===== config.mk =====
export PLATFORM = ihp-sg13g2
export DESIGN_NAME = matmul_sequencer_flat
export DESIGN_NICKNAME = d
export VERILOG_FILES = /design/src/rtl/matmul_pkg.sv /design/src/rtl/matmul_sequencer_if.sv /design/src/rtl/fixed_mac.sv /design/src/rtl/matmul_sequencer.sv /design/src/flat_wrapper.sv
export SDC_FILE = /design/constraint.sdc
export NUM_CORES = 1
export LEC_CHECK = 0
export ABC_AREA = 1
export CAP_MARGIN = 10
export CORE_MARGIN = 20
export CORE_UTILIZATION = 40
export CTS_CLUSTER_SIZE = 4
export DETAILED_ROUTE_END_ITERATION = 8
export DONT_BUFFER_PORTS = 1
export MAX_ROUTING_LAYER = Metal4
export PLACE_DENSITY = 0.54
export SLEW_MARGIN = 10
export SYNTH_ARGS = -nofsm -noshare
export SYNTH_HDL_FRONTEND = slang
export SYNTH_SLANG_ARGS = --single-unit

===== constraint.sdc =====
create_clock -name clk -period 9 [get_ports clk]
set_input_delay 1.8 -clock clk [delete_from_list [all_inputs] [get_ports clk]]
set_output_delay 1.8 -clock clk [all_outputs]
set_load 0.02 [all_outputs]

===== src/rtl/matmul_pkg.sv =====
// Shared types and helpers for the matrix-multiply sequencer.
// Latency: n/a (types and pure functions only).
// Backpressure: n/a.
// Contents: state_t FSM encoding, addr_w() address-width helper,
//           sat_shift() fixed-point rescale with saturation.
package matmul_pkg;

  typedef enum logic [2:0] {
    IDLE  = 3'd0,
    FETCH = 3'd1,
    DRAIN = 3'd2,
    WRITE = 3'd3,
    DONE  = 3'd4
  } state_t;

  // Address width for a memory of 'depth' words, never narrower than 1 bit.
  function automatic int addr_w(input int depth);
    return ($clog2(depth) < 1) ? 1 : $clog2(depth);
  endfunction

  // Arithmetic right shift by 'frac' (rounds toward -inf), then clamp to a
  // signed 'data_w'-bit range. Operates at a fixed wide width so a single
  // function serves every parameterisation; callers cast the result down.
  function automatic logic signed [63:0] sat_shift(input logic signed [127:0] acc,
                                                   input int frac,
                                                   input int data_w);
    logic signed [127:0] sh;
    logic signed [127:0] hi;
    logic signed [127:0] lo;
    sh = acc >>> frac;
    hi = (128'sd1 <<< (data_w - 1)) - 128'sd1;
    lo = -(128'sd1 <<< (data_w - 1));
    if (sh > hi) begin
      return 64'(hi);
    end
    if (sh < lo) begin
      return 64'(lo);
    end
    return 64'(sh);
  endfunction

endpackage


===== src/rtl/matmul_sequencer_if.sv =====
// Operand/result bus between the sequencer and its three external RAMs.
// Latency: A/B read data is expected one cycle after the read strobe.
// Backpressure: none; RAMs must accept a read or write every cycle.
// Signals: start/busy/done control, A and B read ports, C write port.
// Modports: master = sequencer side, slave = environment (RAMs + controller).
interface matmul_sequencer_if
  import matmul_pkg::*;
#(
  parameter int M1     = 2,
  parameter int N1     = 2,
  parameter int N2     = 2,
  parameter int DATA_W = 16
) ();

  localparam int AW_A = addr_w(M1 * N1);
  localparam int AW_B = addr_w(N1 * N2);
  localparam int AW_R = addr_w(M1 * N2);

  logic                     start;
  logic                     busy;
  logic                     done;
  logic                     a_rd_en;
  logic [AW_A-1:0]          a_addr;
  logic signed [DATA_W-1:0] a_data;
  logic                     b_rd_en;
  logic [AW_B-1:0]          b_addr;
  logic signed [DATA_W-1:0] b_data;
  logic                     r_we;
  logic [AW_R-1:0]          r_addr;
  logic signed [DATA_W-1:0] r_data;

  modport master (
    input  start, a_data, b_data,
    output busy, done, a_rd_en, a_addr, b_rd_en, b_addr, r_we, r_addr, r_data
  );

  modport slave (
    output start, a_data, b_data,
    input  busy, done, a_rd_en, a_addr, b_rd_en, b_addr, r_we, r_addr, r_data
  );

endinterface


===== src/rtl/fixed_mac.sv =====
// Signed multiply-accumulate with a load-on-first input (no clear cycle).
// Latency: o_acc reflects the operands one cycle after i_vld.
// Backpressure: none; every valid operand pair is consumed.
// Ports: clk, rst (sync, active-high), i_a/i_b operands, i_vld operand strobe,
//        i_first (load instead of add), o_acc registered accumulator.
module fixed_mac #(
  parameter int DATA_W = 16,
  parameter int ACC_W  = 40
) (
  input  logic                     clk,
  input  logic                     rst,
  input  logic signed [DATA_W-1:0] i_a,
  input  logic signed [DATA_W-1:0] i_b,
  input  logic                     i_vld,
  input  logic                     i_first,
  output logic signed [ACC_W-1:0]  o_acc
);

  logic signed [2*DATA_W-1:0] w_prod;
  logic signed [ACC_W-1:0]    w_prod_ext;
  logic signed [ACC_W-1:0]    r_acc;

  assign w_prod     = i_a * i_b;
  assign w_prod_ext = ACC_W'(w_prod);

  always_ff @(posedge clk) begin
    if (rst) begin
      r_acc <= '0;
    end else if (i_vld) begin
      r_acc <= i_first ? w_prod_ext : (r_acc + w_prod_ext);
    end
  end

  assign o_acc = r_acc;

endmodule


===== src/rtl/matmul_sequencer.sv =====
// Computes C = A x B one element at a time through a single shared MAC.
// Latency: N1+2 cycles per C element; done pulses after M1*N2*(N1+2) busy cycles.
// Backpressure: none; start is only honoured in IDLE, RAMs are never stalled.
// Ports: clk, rst (sync, active-high), bus (master side of matmul_sequencer_if):
//        start/busy/done control, A/B read strobes+addresses+data, C write port.
module matmul_sequencer
  import matmul_pkg::*;
#(
  parameter int M1     = 2,
  parameter int N1     = 2,
  parameter int N2     = 2,
  parameter int DATA_W = 16,
  parameter int FRAC   = 8,
  parameter int ACC_W  = 40
) (
  input  logic               clk,
  input  logic               rst,
  matmul_sequencer_if.master bus
);

  localparam int AW_A = addr_w(M1 * N1);
  localparam int AW_B = addr_w(N1 * N2);
  localparam int AW_R = addr_w(M1 * N2);
  localparam int IW   = addr_w(M1);
  localparam int JW   = addr_w(N2);
  localparam int KW   = addr_w(N1);

  // The accumulator must hold N1 full-width products without wrapping.
  if (ACC_W < 2 * DATA_W + $clog2(N1) + 1) begin : g_acc_w_check
    $error("matmul_sequencer: ACC_W too narrow for DATA_W/N1");
  end

  state_t r_state;
  state_t w_state_nxt;

  logic [IW-1:0] r_i, w_i_nxt;
  logic [JW-1:0] r_j, w_j_nxt;
  logic [KW-1:0] r_k, w_k_nxt;

  logic w_rd_en;
  logic w_last_i;
  logic w_last_j;
  logic w_last_k;

  // Read strobe and first-of-element flag, delayed to line up with RAM data.
  logic r_rd_vld;
  logic r_rd_first;

  logic signed [ACC_W-1:0]  w_acc;
  logic signed [DATA_W-1:0] w_sat;
  logic signed [DATA_W-1:0] r_data_q;

  assign w_last_i = (r_i == IW'(M1 - 1));
  assign w_last_j = (r_j == JW'(N2 - 1));
  assign w_last_k = (r_k == KW'(N1 - 1));
  assign w_rd_en  = (r_state == FETCH);

  // Next-state and counter logic.
  always_comb begin
    w_state_nxt = r_state;
    w_i_nxt     = r_i;
    w_j_nxt     = r_j;
    w_k_nxt     = r_k;
    case (r_state)
      IDLE: begin
        if (bus.start) begin
          w_state_nxt = FETCH;
          w_i_nxt     = '0;
          w_j_nxt     = '0;
          w_k_nxt     = '0;
        end
      end
      FETCH: begin
        if (w_last_k) begin
          w_state_nxt = DRAIN;
        end else begin
          w_k_nxt = r_k + KW'(1);
        end
      end
      DRAIN: begin
        // Final product of the element lands in the MAC this cycle.
        w_state_nxt = WRITE;
      end
      WRITE: begin
        w_k_nxt     = '0;
        w_state_nxt = FETCH;
        if (w_last_j) begin
          w_j_nxt = '0;
          if (w_last_i) begin
            w_i_nxt     = '0;
            w_state_nxt = DONE;
          end else begin
            w_i_nxt = r_i + IW'(1);
          end
        end else begin
          w_j_nxt = r_j + JW'(1);
        end
      end
      DONE: begin
        w_state_nxt = IDLE;
      end
      default: begin
        w_state_nxt = IDLE;
      end
    endcase
  end

  always_ff @(posedge clk) begin
    if (rst) begin
      r_state    <= IDLE;
      r_i        <= '0;
      r_j        <= '0;
      r_k        <= '0;
      r_rd_vld   <= 1'b0;
      r_rd_first <= 1'b0;
      r_data_q   <= '0;
    end else begin
      r_state    <= w_state_nxt;
      r_i        <= w_i_nxt;
      r_j        <= w_j_nxt;
      r_k        <= w_k_nxt;
      r_rd_vld   <= w_rd_en;
      r_rd_first <= w_rd_en && (r_k == '0);
      if (r_state == WRITE) begin
        r_data_q <= w_sat;
      end
    end
  end

  fixed_mac #(
    .DATA_W (DATA_W),
    .ACC_W  (ACC_W)
  ) u_mac (
    .clk     (clk),
    .rst     (rst),
    .i_a     (bus.a_data),
    .i_b     (bus.b_data),
    .i_vld   (r_rd_vld),
    .i_first (r_rd_first),
    .o_acc   (w_acc)
  );

  assign w_sat = DATA_W'(sat_shift(128'(w_acc), FRAC, DATA_W));

  assign bus.busy    = (r_state == FETCH) || (r_state == DRAIN) || (r_state == WRITE);
  assign bus.done    = (r_state == DONE);
  assign bus.a_rd_en = w_rd_en;
  assign bus.b_rd_en = w_rd_en;
  assign bus.a_addr  = AW_A'(r_i) * AW_A'(N1) + AW_A'(r_k);
  assign bus.b_addr  = AW_B'(r_k) * AW_B'(N2) + AW_B'(r_j);
  assign bus.r_we    = (r_state == WRITE);
  assign bus.r_addr  = AW_R'(r_i) * AW_R'(N2) + AW_R'(r_j);
  // Present the fresh result during WRITE, otherwise hold the last one.
  assign bus.r_data  = (r_state == WRITE) ? w_sat : r_data_q;

endmodule

===== src/flat_wrapper.sv =====
// flat-port wrapper written by rule: the top's interface ports become plain ports
module matmul_sequencer_flat import matmul_pkg::*;
#(
  parameter int M1     = 2,
  parameter int N1     = 2,
  parameter int N2     = 2,
  parameter int DATA_W = 16,
  parameter int FRAC   = 8,
  parameter int ACC_W  = 40
)
  (clk, rst, bus_start, bus_a_data, bus_b_data, bus_busy, bus_done, bus_a_rd_en, bus_a_addr, bus_b_rd_en, bus_b_addr, bus_r_we, bus_r_addr, bus_r_data);
  matmul_sequencer_if #(.M1(M1), .N1(N1), .N2(N2), .DATA_W(DATA_W)) bus_i ();
  input  logic clk;
  input  logic rst;
  input wire logic [$bits(bus_i.start)-1:0] bus_start;
  input wire logic [$bits(bus_i.a_data)-1:0] bus_a_data;
  input wire logic [$bits(bus_i.b_data)-1:0] bus_b_data;
  output wire logic [$bits(bus_i.busy)-1:0] bus_busy;
  output wire logic [$bits(bus_i.done)-1:0] bus_done;
  output wire logic [$bits(bus_i.a_rd_en)-1:0] bus_a_rd_en;
  output wire logic [$bits(bus_i.a_addr)-1:0] bus_a_addr;
  output wire logic [$bits(bus_i.b_rd_en)-1:0] bus_b_rd_en;
  output wire logic [$bits(bus_i.b_addr)-1:0] bus_b_addr;
  output wire logic [$bits(bus_i.r_we)-1:0] bus_r_we;
  output wire logic [$bits(bus_i.r_addr)-1:0] bus_r_addr;
  output wire logic [$bits(bus_i.r_data)-1:0] bus_r_data;
  assign bus_i.start = bus_start;
  assign bus_i.a_data = bus_a_data;
  assign bus_i.b_data = bus_b_data;
  assign bus_busy = bus_i.busy;
  assign bus_done = bus_i.done;
  assign bus_a_rd_en = bus_i.a_rd_en;
  assign bus_a_addr = bus_i.a_addr;
  assign bus_b_rd_en = bus_i.b_rd_en;
  assign bus_b_addr = bus_i.b_addr;
  assign bus_r_we = bus_i.r_we;
  assign bus_r_addr = bus_i.r_addr;
  assign bus_r_data = bus_i.r_data;
  matmul_sequencer #(.M1(M1), .N1(N1), .N2(N2), .DATA_W(DATA_W), .FRAC(FRAC), .ACC_W(ACC_W)) u_core (.clk(clk), .rst(rst), .bus(bus_i));
endmodule

Word-level counts from Yosys, hierarchy flattened
Index checks and enable logic that the tools add are counted.
Widths: inputs -> output; s select.
Cells by class
  $add $sub $neg: 7
  multipliers: 1
  magnitude comparators: 2
  equality and inequality tests: 7
  multiplexer cells: 22
  bitwise gates (word level): 1
  reductions and logical operators: 10
Operator list (count)
  $mux 16: 5
  $add 40x32->40: 1
  $mux 40: 1
  $gt 32x16->1 const B: 1
  $lt 32x16->1 const B: 1
  $mul 16x16->32: 1
  $mux 3: 4
  $pmux 3 s4: 1
  $mux 1: 8
  $add 2x1->2: 3
  $eq 3x2->1 const B: 2
  $reduce_and 2->1: 3
  $ne 2x1->1 const B: 2
  $pmux 1 s2: 2
  $add 1x1->1 const B: 3
  $eq 3x1->1 const B: 1
  $eq 3x3->1 const B: 1
  $logic_not 3->1: 1
  $pmux 1 s3: 1
  $reduce_and 3->1: 1
  $reduce_bool 3->1: 1
  $logic_or 1x1->1: 2
  $ne 2x2->1 const B: 1
  $reduce_bool 2->1: 1
  2 further kinds: 2
Word-level totals
  register bits: 64
  input port bits: 35
  output and inout port bits: 27
  logic and storage cells: 58

Logic depth before layout (Yosys ltp)
Gate-level depths: netlist (run 1).
  depth after elaboration: 6
  gate-level depth with buffers: 65
  gate-level depth less buffers: 63

Cells and area by module
Synthesis (run 1) repeated with hierarchy kept, for this count alone.
Second synthesis, totals
  cell total of the unflattened synthesis: 2752
  area, all modules: 29321.6 um^2
By module, submodules not included
  fixed_mac: instances 1, cells an instance 2552, area each 26665.3 um^2, seq. area each 1959.6 um^2
  matmul_sequencer: instances 1, cells an instance 200, area each 2656.3 um^2, seq. area each 1175.7 um^2

Least setup slack after synthesis (run 1)
Ideal clock, no wire load.
  path kind: input-to-reg
  start: input port bus_a_data[3]
  end: register u_core.u_mac.r_acc[36], in the netlist u_core.u_mac.o_acc[36]
  setup time: 0.125 ns
  arrival: 6.150 ns
  data required time: 8.875 ns
  setup slack: 2.725 ns
  stages: 54
  path buffers: 5
  cell sequence: buf_16 nand2_2 xnor2_1 xor2_1 nand2_2 nand2_1 xnor2_1 nand2b_2 nand3_1 buf_8 nand3_1 nand3_1 a21oi_2 nor2_2 nor2b_1 inv_1 a21oi_2 xor2_1 [18 not listed] buf_4 nand2_2 nand3_1 and2_2 or2_1 nand3_1 nand2_2 o21ai_1 nand3_1 nand2_2 nand2_2 or2_1 nand2_2 nand4_1 o21ai_1 a21oi_1 o21ai_1 a21oi_1
Between the ends
  longest elaborated chain between the ends: 3
RTL lines
  start, declared: line flat_wrapper.sv:16  | input wire logic [$bits(bus_i.a_data)-1:0] bus_a_data;
  $mul 16x16->32 (*): line fixed_mac.sv:23  | assign w_prod = i_a * i_b;
  $add 40x32->40: line fixed_mac.sv:30  | r_acc <= i_first ? w_prod_ext : (r_acc + w_prod_ext);
  $mux 40 (*): line fixed_mac.sv:30
  end signal, assigned: line fixed_mac.sv:30
  end, declared: line fixed_mac.sv:21  | logic signed [ACC_W-1:0] r_acc;
Every way passes the cells marked *; elsewhere a longest branch is shown, timed or not.
A chain may end at the register's enable or synchronous reset.

Worst setup path in the final report (run 1)
  start: input port bus_b_data[5]
  end: register u_core.u_mac.r_acc[36], in the netlist u_core.u_mac.o_acc[36]
Between the ends
  longest elaborated chain between the ends: 3
RTL lines
  start, declared: line flat_wrapper.sv:17  | input wire logic [$bits(bus_i.b_data)-1:0] bus_b_data;
  $mul 16x16->32 (*): line fixed_mac.sv:23
  $add 40x32->40: line fixed_mac.sv:30
  $mux 40 (*): line fixed_mac.sv:30
Marks and branches as above.

==> results.md, run 1 <==
Die:
- The starting density of the core is 40.8%.
- The floorplan step defined a die boundary enclosing 0.0957 mm^2.
- The area inside the core boundary is 0.0711 mm^2.
- In this run the count of I/O pins placed on the die edge is 62.
- The floorplan die height is 309 um.
- Across the placement rows, the number of tap cells is 0.
- Row generation in the floorplan step produced 70 rows.
- The floorplan step set the die width to 309 um.

Route:
- The final layout contains routed wiring with a total length of 56,500 um.
- After detailed routing, the average wire length per cell comes to 20.9 um.
- The number of detailed-routing iterations run before antenna repair is 4.
- Wire segments on Metal3 add up to 22,900 um in the final route.
- The wire length on Metal4 is 1850 um.
- After detailed routing, the wire length on Metal2 is 31,700 um.
- The DRC violation total after the first TritonRoute iteration is 639.
- The number of nets still failing antenna checks after routing is 0.
- In the routed layout, each cell is associated on average with a via count of 5.71.
- For this run, design rule violations remaining after detail routing come to 0.
- For this block, the via count after detailed routing is 15,500.

Cells and area:
- The sequential cell area in the final layout is 0.00314 mm^2.
- The repair_antennas step left the layout with diodes totalling 0.
- The number of filler instances in the final layout is 4,789.
- In the layout the commonest cells are 517 x nand2_1, 305 x xnor2_1, 287 x inv_1.
- Once layout is complete, the cells apart from fillers number 2,708.
- The share of final-layout standard cells stronger than drive strength 1 is 5.10%.
- After the last flow step, the layout net total stands at 2,745.
- The multi-input logic area is 0.0225 mm^2.
- The growth of design area from synthesis to finish is -0.907%.
- The most common cell after layout, fill and taps aside is nand2_1.

Timing:
- Of the available clock period, the critical path in the final layout requires 74.0%.
- The number of max-slew violations in the final report is 0.
- The total negative slack for setup checks is 0 ns.
- Setup violations remaining at the end of the flow were counted as 0.
- Setup repair after global routing left no endpoint under its margin.
- The number of max-fanout violations in the final report is 1.
- The maximum clock frequency is 0.150 GHz.
- On the final layout, the worst clock skew is 0.00921 ns.
- The worst max-slew margin expressed relative to the limit is 69.7%.
- Subtracting the final worst setup slack from the clock period gives 6.66 ns.
- For the pin with the worst max-slew slack, the measured transition is 0.761 ns.
- The final hold violation count is 0.

Yosys:
- The total number of yosys warnings is 1.
- The average size of a mapped cell is 10.6 um^2.
- The sequential fraction of the synthesis area is 10.8%.
- The dominant cell type by area after synthesis is xnor2_1.
- Counting flops and latches in the post-synthesis netlist gives 64.
- Ranked by total cell area, the synthesized netlist is headed by xnor2_1 15%, nand2_1 13%, xor2_1 11%.
- The count of mapped cells out of synthesis is 2,729.
- Summing every instance area after synthesis gives 0.0290 mm^2.
- In this run the biggest area consumer among cell types represents 15.3% of the synthesized area.
- The post-synthesis cell type count is 34.

Clock network:
- Post-CTS timing repair inserted 0 buffers for setup.
- Clock-pin slew was measured on the worst setup and hold paths at 0.03 ns.
- TritonCTS built the clock tree.
- The post-cts repair resize count is 0.
- The CTS root buffer is buf_8.
- Counting every sink on the clock net gives 64.
- The number of buffers inserted by hold repair at cts is 0.
- Counting along the longest clock path gives a buffer depth of 2.
- The clock latency at the later pin of the worst-skew pair is 0.30 ns.
- In this run the number of H-tree levels came out at 4.
- The number of buffers created by CTS is 17.

GRT:
- The total overflow left after global routing is 0.
- Entering global routing, the biggest net connects 55 pins.
- The via count of the first global-routing pass was 15,000.
- Across every metal layer, demand over resource in global routing totals 10.8%.
- The wire length of the first global-routing pass is 91,800 um.
- The initial antenna violation count came to 0.

Worst setup path:
- STA classifies the critical path endpoint as a flop.
- The cell type with the highest occurrence count on the critical path is nand2_2.
- The delay of the slowest cell on the worst path is 0.24 ns.
- The start of the worst register-to-register path is u_core.u_mac.o_acc[1].
- Of all nets on the critical path, the largest fanout is 17.
- The data arrival time of the critical path is 6.83 ns.
- Counting cells, the worst reg-to-reg path comes to 49.
- By startpoint and endpoint, the worst setup path is classified as input port to flop.
- STA classifies the critical path startpoint as an input port.
- The worst endpoint required time is 9.17 ns.
- Among all stages on the critical path, the largest delay is contributed by nand3_1.
- The launch point of the critical path is bus_b_data[5].

Run status:
- The run finished, with violations left.
- The checks that failed: fanout limit.

Worst hold path:
- The class of the worst hold path is flop to flop.
- Counting instances, the worst hold path has a depth of 2.
- The start point of the worst hold path is u_core.r_data_q[15].

Place:
- The total instance count after detailed placement is 2,691.
- The count of port buffers added during placement is 0.
- The congestion estimate from routability-driven global placement came to 0.575.
- The detailed-placement wirelength estimate is 47,800 um.

Flow run:
- The max-capacitance violation count is 0.
==> registers in the layout, indices dropped and copies added, names as in the netlist <==
signal / flops
u_core.u_mac.o_acc: 40
u_core.r_data_q: 16
u_core.r_state: 3
u_core.r_i: 1
u_core.r_j: 1
u_core.r_k: 1
u_core.r_rd_first: 1
u_core.r_rd_vld: 1
==> layout make-up <==
| type | count | share of cell area [%] |
|---|---|---|
| flip-flops and latches | 64 | 10.9 |
| multi-input cells | 2230 | 78.3 |
| repair buffers | 32 | 0.808 |
| clock buffers | 17 | 2.61 |
| tie cells | 64 | 1.62 |
| inverters | 301 | 5.79 |
==> synthesized netlist by cell type (all sizes together) <==
cell	instances
a221oi	18
nand2	606
nor3	35
nand3b	17
and2	80
a21oi	212
nor4	6
nand3	137
buf	133
a21o	69
dfrbpq	64
nor2	234
xor2	229
nand4	8
tiehi	1
or3	1
o21ai	100
nand2b	81
a22oi	26
or2	9
nor2b	57
inv	301
xnor2	305
==> stage by stage <==
stage	worst slack [ns]	util (%)	cell area (um^2)	hold slack, ns
3_3_place_gp	2.06	39.4	28000	0.292
6_report	2.34	40.4	28800	0.300
3_5_place_dp	2.02	39.4	28000	0.304
5_1_grt	1.65	40.4	28800	0.346
2_1_floorplan	2.72	-	29500	0.282
4_1_cts	2.32	40.4	28800	0.310
==> cell families after synthesis <==
group | after synthesis | share of synthesized area, %
xor gates and xnor gates | 534 | 26.7
other | 1 | 0.0250
AOI/OAI and AO/OA | 425 | 14.8
and+or+nand+nor | 1271 | 36.0
buffers and inverters | 434 | 11.6
DFF | 64 | 10.8
==> final timing paths <==
path	end	slack [ns]
setup / recovery	u_core.u_mac.o_acc[36]	2.34
hold / removal	u_core.r_data_q[15]	0.30
setup reg to reg	u_core.u_mac.o_acc[36]	4.31
hold reg to reg	u_core.r_data_q[15]	0.30
==> routing by layer <==
layer   vias up  GRT usage, %  part of all wire, %
Metal5        -             -                    0
Metal4        0         0.259                  3.3
Metal3      264          11.8                   41
Metal2     6742          20.0                   56
Metal1     8468             -                    -
==> worst max-delay path: cells and delay by family <==
kind / cells / cell delay [ns]
and+or+nand+nor: 38 / 3.40
xor gates and xnor gates: 6 / 1.03
AOI/OAI and AO/OA: 6 / 0.60
Power of run 1 is not shown: default switching activity piles up to over one toggle a cycle in this logic, so the estimate is an artifact.
==> run 2: changes to the inputs <==
PLACE_DENSITY = 0.57   (was 0.54)
clock period = 5.9 ns   (was 9 ns; I/O delays follow)
==> run 2 against run 1 <==
  * The flow still finishes with violations (fanout limit)
  * Hold slack gained 0.0020 ns
  * Sequential share of layout area fell by 0.60 points
  * Setup slack worse by 2.2 ns
  * Die area stayed put
  * Register-to-register slack worse by 2.8 ns
  * Sequential cell count is the same
  * Cell area is 5.8% higher
  * Non-clock buffer count increased by 204
  * Core utilization increased by 2.4 points
  * Count of clock-buffer cells in the layout unchanged
  * Critical path type unchanged
==> results.md, run 2 (synthesis gave the netlist of run 1 again) <==
Cells and area:
- The top cell types in the final layout, fill and taps aside, are 487 x nand2_1, 305 x xnor2_1, 282 x inv_1.
- The count of antenna diodes in the layout came to 0 (unchanged).
- The share of final-layout standard cells stronger than drive strength 1 is 6.73% (+1.6 points).
- The number of flip-flops in the largest register is 40 (unchanged).
- From synthesis to final layout, the design area changed by 4.88%.
- The sequential cell area in the final layout is 0.00314 mm^2 (unchanged).
- The multi-input logic area was 0.0227 mm^2 (+0.71%).
- Leaving out fill and tap cells, the most frequent cell in the layout is nand2_1.
- The core utilization of the finished layout is 42.8% (+2.4 points).
- The number of filler instances in the final layout was 4,738 (-1.1%).
- The final net count came to 2,949 (+7.4%).

Worst setup path:
- The largest fanout on the critical path was 17 (unchanged).
- The start of the worst register-to-register path is u_core.u_mac.o_acc[1].
- The worst endpoint required time was 6.07 ns (-3.10 ns).
- The delay of the slowest cell on the worst path is 0.23 ns (about the same).
- Among all stages on the critical path, the largest delay is contributed by xnor2_1.
- The kind of cell adding the most delay to the critical path is simple AND/OR/NAND/NOR gates.
- The destination of the worst register-to-register timing path is u_core.u_mac.o_acc[36].
- The combined buffer and inverter count along the critical path is 3 (+3).
- The cell depth of the worst flop-to-flop path is 50 (+2.0%).
- The data arrival time of the critical path is 5.92 ns (-0.91 ns).
- The sort of element at the end of the critical path is a flop.
- The cell type with the highest occurrence count on the critical path is nand2_2.
- The worst setup path is launched from an input port.
- The type of the worst setup path is input port to flop.
- The register-to-register setup slack was 1.46 ns (-2.85 ns).

Worst hold path:
- The cell count of the worst hold path came to 2 (unchanged).
- The min-delay analysis places its worst path in the category flop to flop.
- The start point of the worst hold path is u_core.r_data_q[15].
- The path with the worst hold slack has its endpoint at u_core.r_data_q[15].

Clock network:
- The total number of clock tree sinks is 64 (unchanged).
- The number of buffers created by CTS is 17 (unchanged).
- The clock latency at the later pin of the worst-skew pair is 0.30 ns (about the same).
- The maximum level of the CTS H-tree was 4 (unchanged).
- The maximum clock path buffer count came to 2 (unchanged).
- The number of buffers inserted by hold repair at cts was 0 (unchanged).
- The TritonCTS clock tree is done.
- The CTS root buffer is buf_8.
- The clock slew at the register clock pins of the worst setup and hold paths is 0.03 ns (about the same).

Place:
- The last weighted congestion value of the routability-driven placer is 0.583 (+1.3%).
- The count of port buffers added during placement is 0 (unchanged).
- The detailed-placement wirelength estimate is 48,600 um (+1.8%).

Timing:
- The worst max-slew margin expressed relative to the limit is 69.8% (+0.13 points).
- The number of max-fanout violations in the final report was 1 (unchanged).
- The final hold violation count was 0 (unchanged).
- The transition time at the pin with the least slew margin is 0.757 ns (-0.00334 ns).
- The final critical-path required period is 5.74 ns.
- The worst clock skew on the final layout is 0.00431 ns (-0.00489 ns).
- The number of max-slew violations in the final report was 0 (unchanged).
- Timing would allow up to 0.174 GHz.
- The number of setup violations in the final report is 0 (unchanged).
- The final hold slack is 0.302 ns (+0.00201 ns).
- Setup repair after global routing could not meet its margin everywhere.
- The portion of the clock cycle consumed by the worst path in the final layout is 97.4%.

Route:
- The via density per instance is 5.59 (-2.2%).
- The number of detailed-routing iterations run before antenna repair is 5 (+1).
- The wire length reported by the detailed router is 58,800 um (+4.1%).
- The DRC violation total after the first TritonRoute iteration is 739 (+16%).
- The overall via count from detail_route is 16,300 (+5.1%).
- The number of design rule violations left after detail routing is 0 (unchanged).
- The number of nets still failing antenna checks after routing is 0 (unchanged).
- The per-cell routed wire length is 20.2 um (-3.2%).

Die:
- The count of pins on the block boundary was 62 (unchanged).
- The floorplan row count was 70 (unchanged).
- The floorplan die height is 309 um (unchanged).
- The total die area was 0.0957 mm^2 (unchanged).
- The area inside the core boundary is 0.0711 mm^2 (unchanged).
- The die boundary width is 309 um (unchanged).
- The starting density of the core is 40.8% (unchanged).
- The well tap count is 0 (unchanged).

Flow run:
- The max-capacitance violation count came to 0 (unchanged).

Run status:
- The final reports fail on fanout limit.
- The flow ran to the end, but the final reports show violations.

GRT:
- The via count of the first global-routing pass came to 15,500 (+2.8%).
- The pin count of the biggest net entering global routing is 55 (unchanged).
- The total global routing overflow came to 0 (unchanged).
- The wire length of the first global-routing pass is 94,100 um (+2.5%).
- The initial antenna violation count is 0 (unchanged).
- The combined global-route utilization of all metal layers is 11.0% (+0.23 points).
-- run 2: cell type report --
| type | instances | share of cell area, % |
|---|---|---|
| Clock buffer | 17 | 2.46 |
| Multi-Input combinational cell | 2230 | 74.5 |
| Inverter | 301 | 5.50 |
| Tie cell | 64 | 1.53 |
| Timing Repair Buffer | 236 | 5.73 |
| Sequential cell | 64 | 10.3 |
-- run 2: worst min-delay path, delay by kind of cell, from the launching register on --
family | cells | cell delay, ns
AO/OA/AOI/OAI | 1 | 0.06
AND/OR/NAND/NOR | 1 | 0.05
flip-flops | 1 | 0.17
-- run 2: how the worst max path moves through the flow --
stage / depth (start not counted) / to / from / slack, ns
3_5_place_dp: 51 / u_core.u_mac.o_acc[36] / bus_a_data[5] / -0.18
2_1_floorplan: 54 / u_core.u_mac.o_acc[36] / bus_a_data[3] / 0.24
4_1_cts: 51 / u_core.u_mac.o_acc[36] / bus_a_data[5] / 0.14
3_3_place_gp: 51 / u_core.u_mac.o_acc[36] / bus_b_data[5] / -0.04
5_1_grt: 58 / u_core.u_mac.o_acc[39] / bus_b_data[6] / -0.32
6_report: 48 / u_core.u_mac.o_acc[36] / bus_a_data[6] / 0.16
-- run 2: metrics by stage --
| step | cell area [um^2] | instances | setup WS (ns) | setup TNS [ns] |
|---|---|---|---|---|
| 2_1_floorplan | 29500 | 2792 | 0.245 | 0 |
| 3_3_place_gp | 29100 | 2846 | -0.0375 | -0.0375 |
| 3_5_place_dp | 29100 | 2846 | -0.175 | -0.548 |
| 4_1_cts | 29900 | 2863 | 0.139 | 0 |
| 5_1_grt | 30400 | 2912 | -0.317 | -1.62 |
| 6_report | 30400 | 2912 | 0.156 | 0 |
-- run 2: timing repair --
item / 4_1_cts / 5_1_grt
resized for setup: 0 / 50
endpoints found under the setup margin: 0 / 8
setup buffers: 0 / 51
-- run 2: layer usage --
metal / vias up / global-route usage [%] / routed length [um]
Metal4: 0 / 0.0671 / 1730
Metal2: 7111 / 21.0 / 34000
Metal5: - / - / 0
Metal3: 268 / 11.7 / 23000
Metal1: 8888 / - / -
Power of run 2 is left out for the same reason.
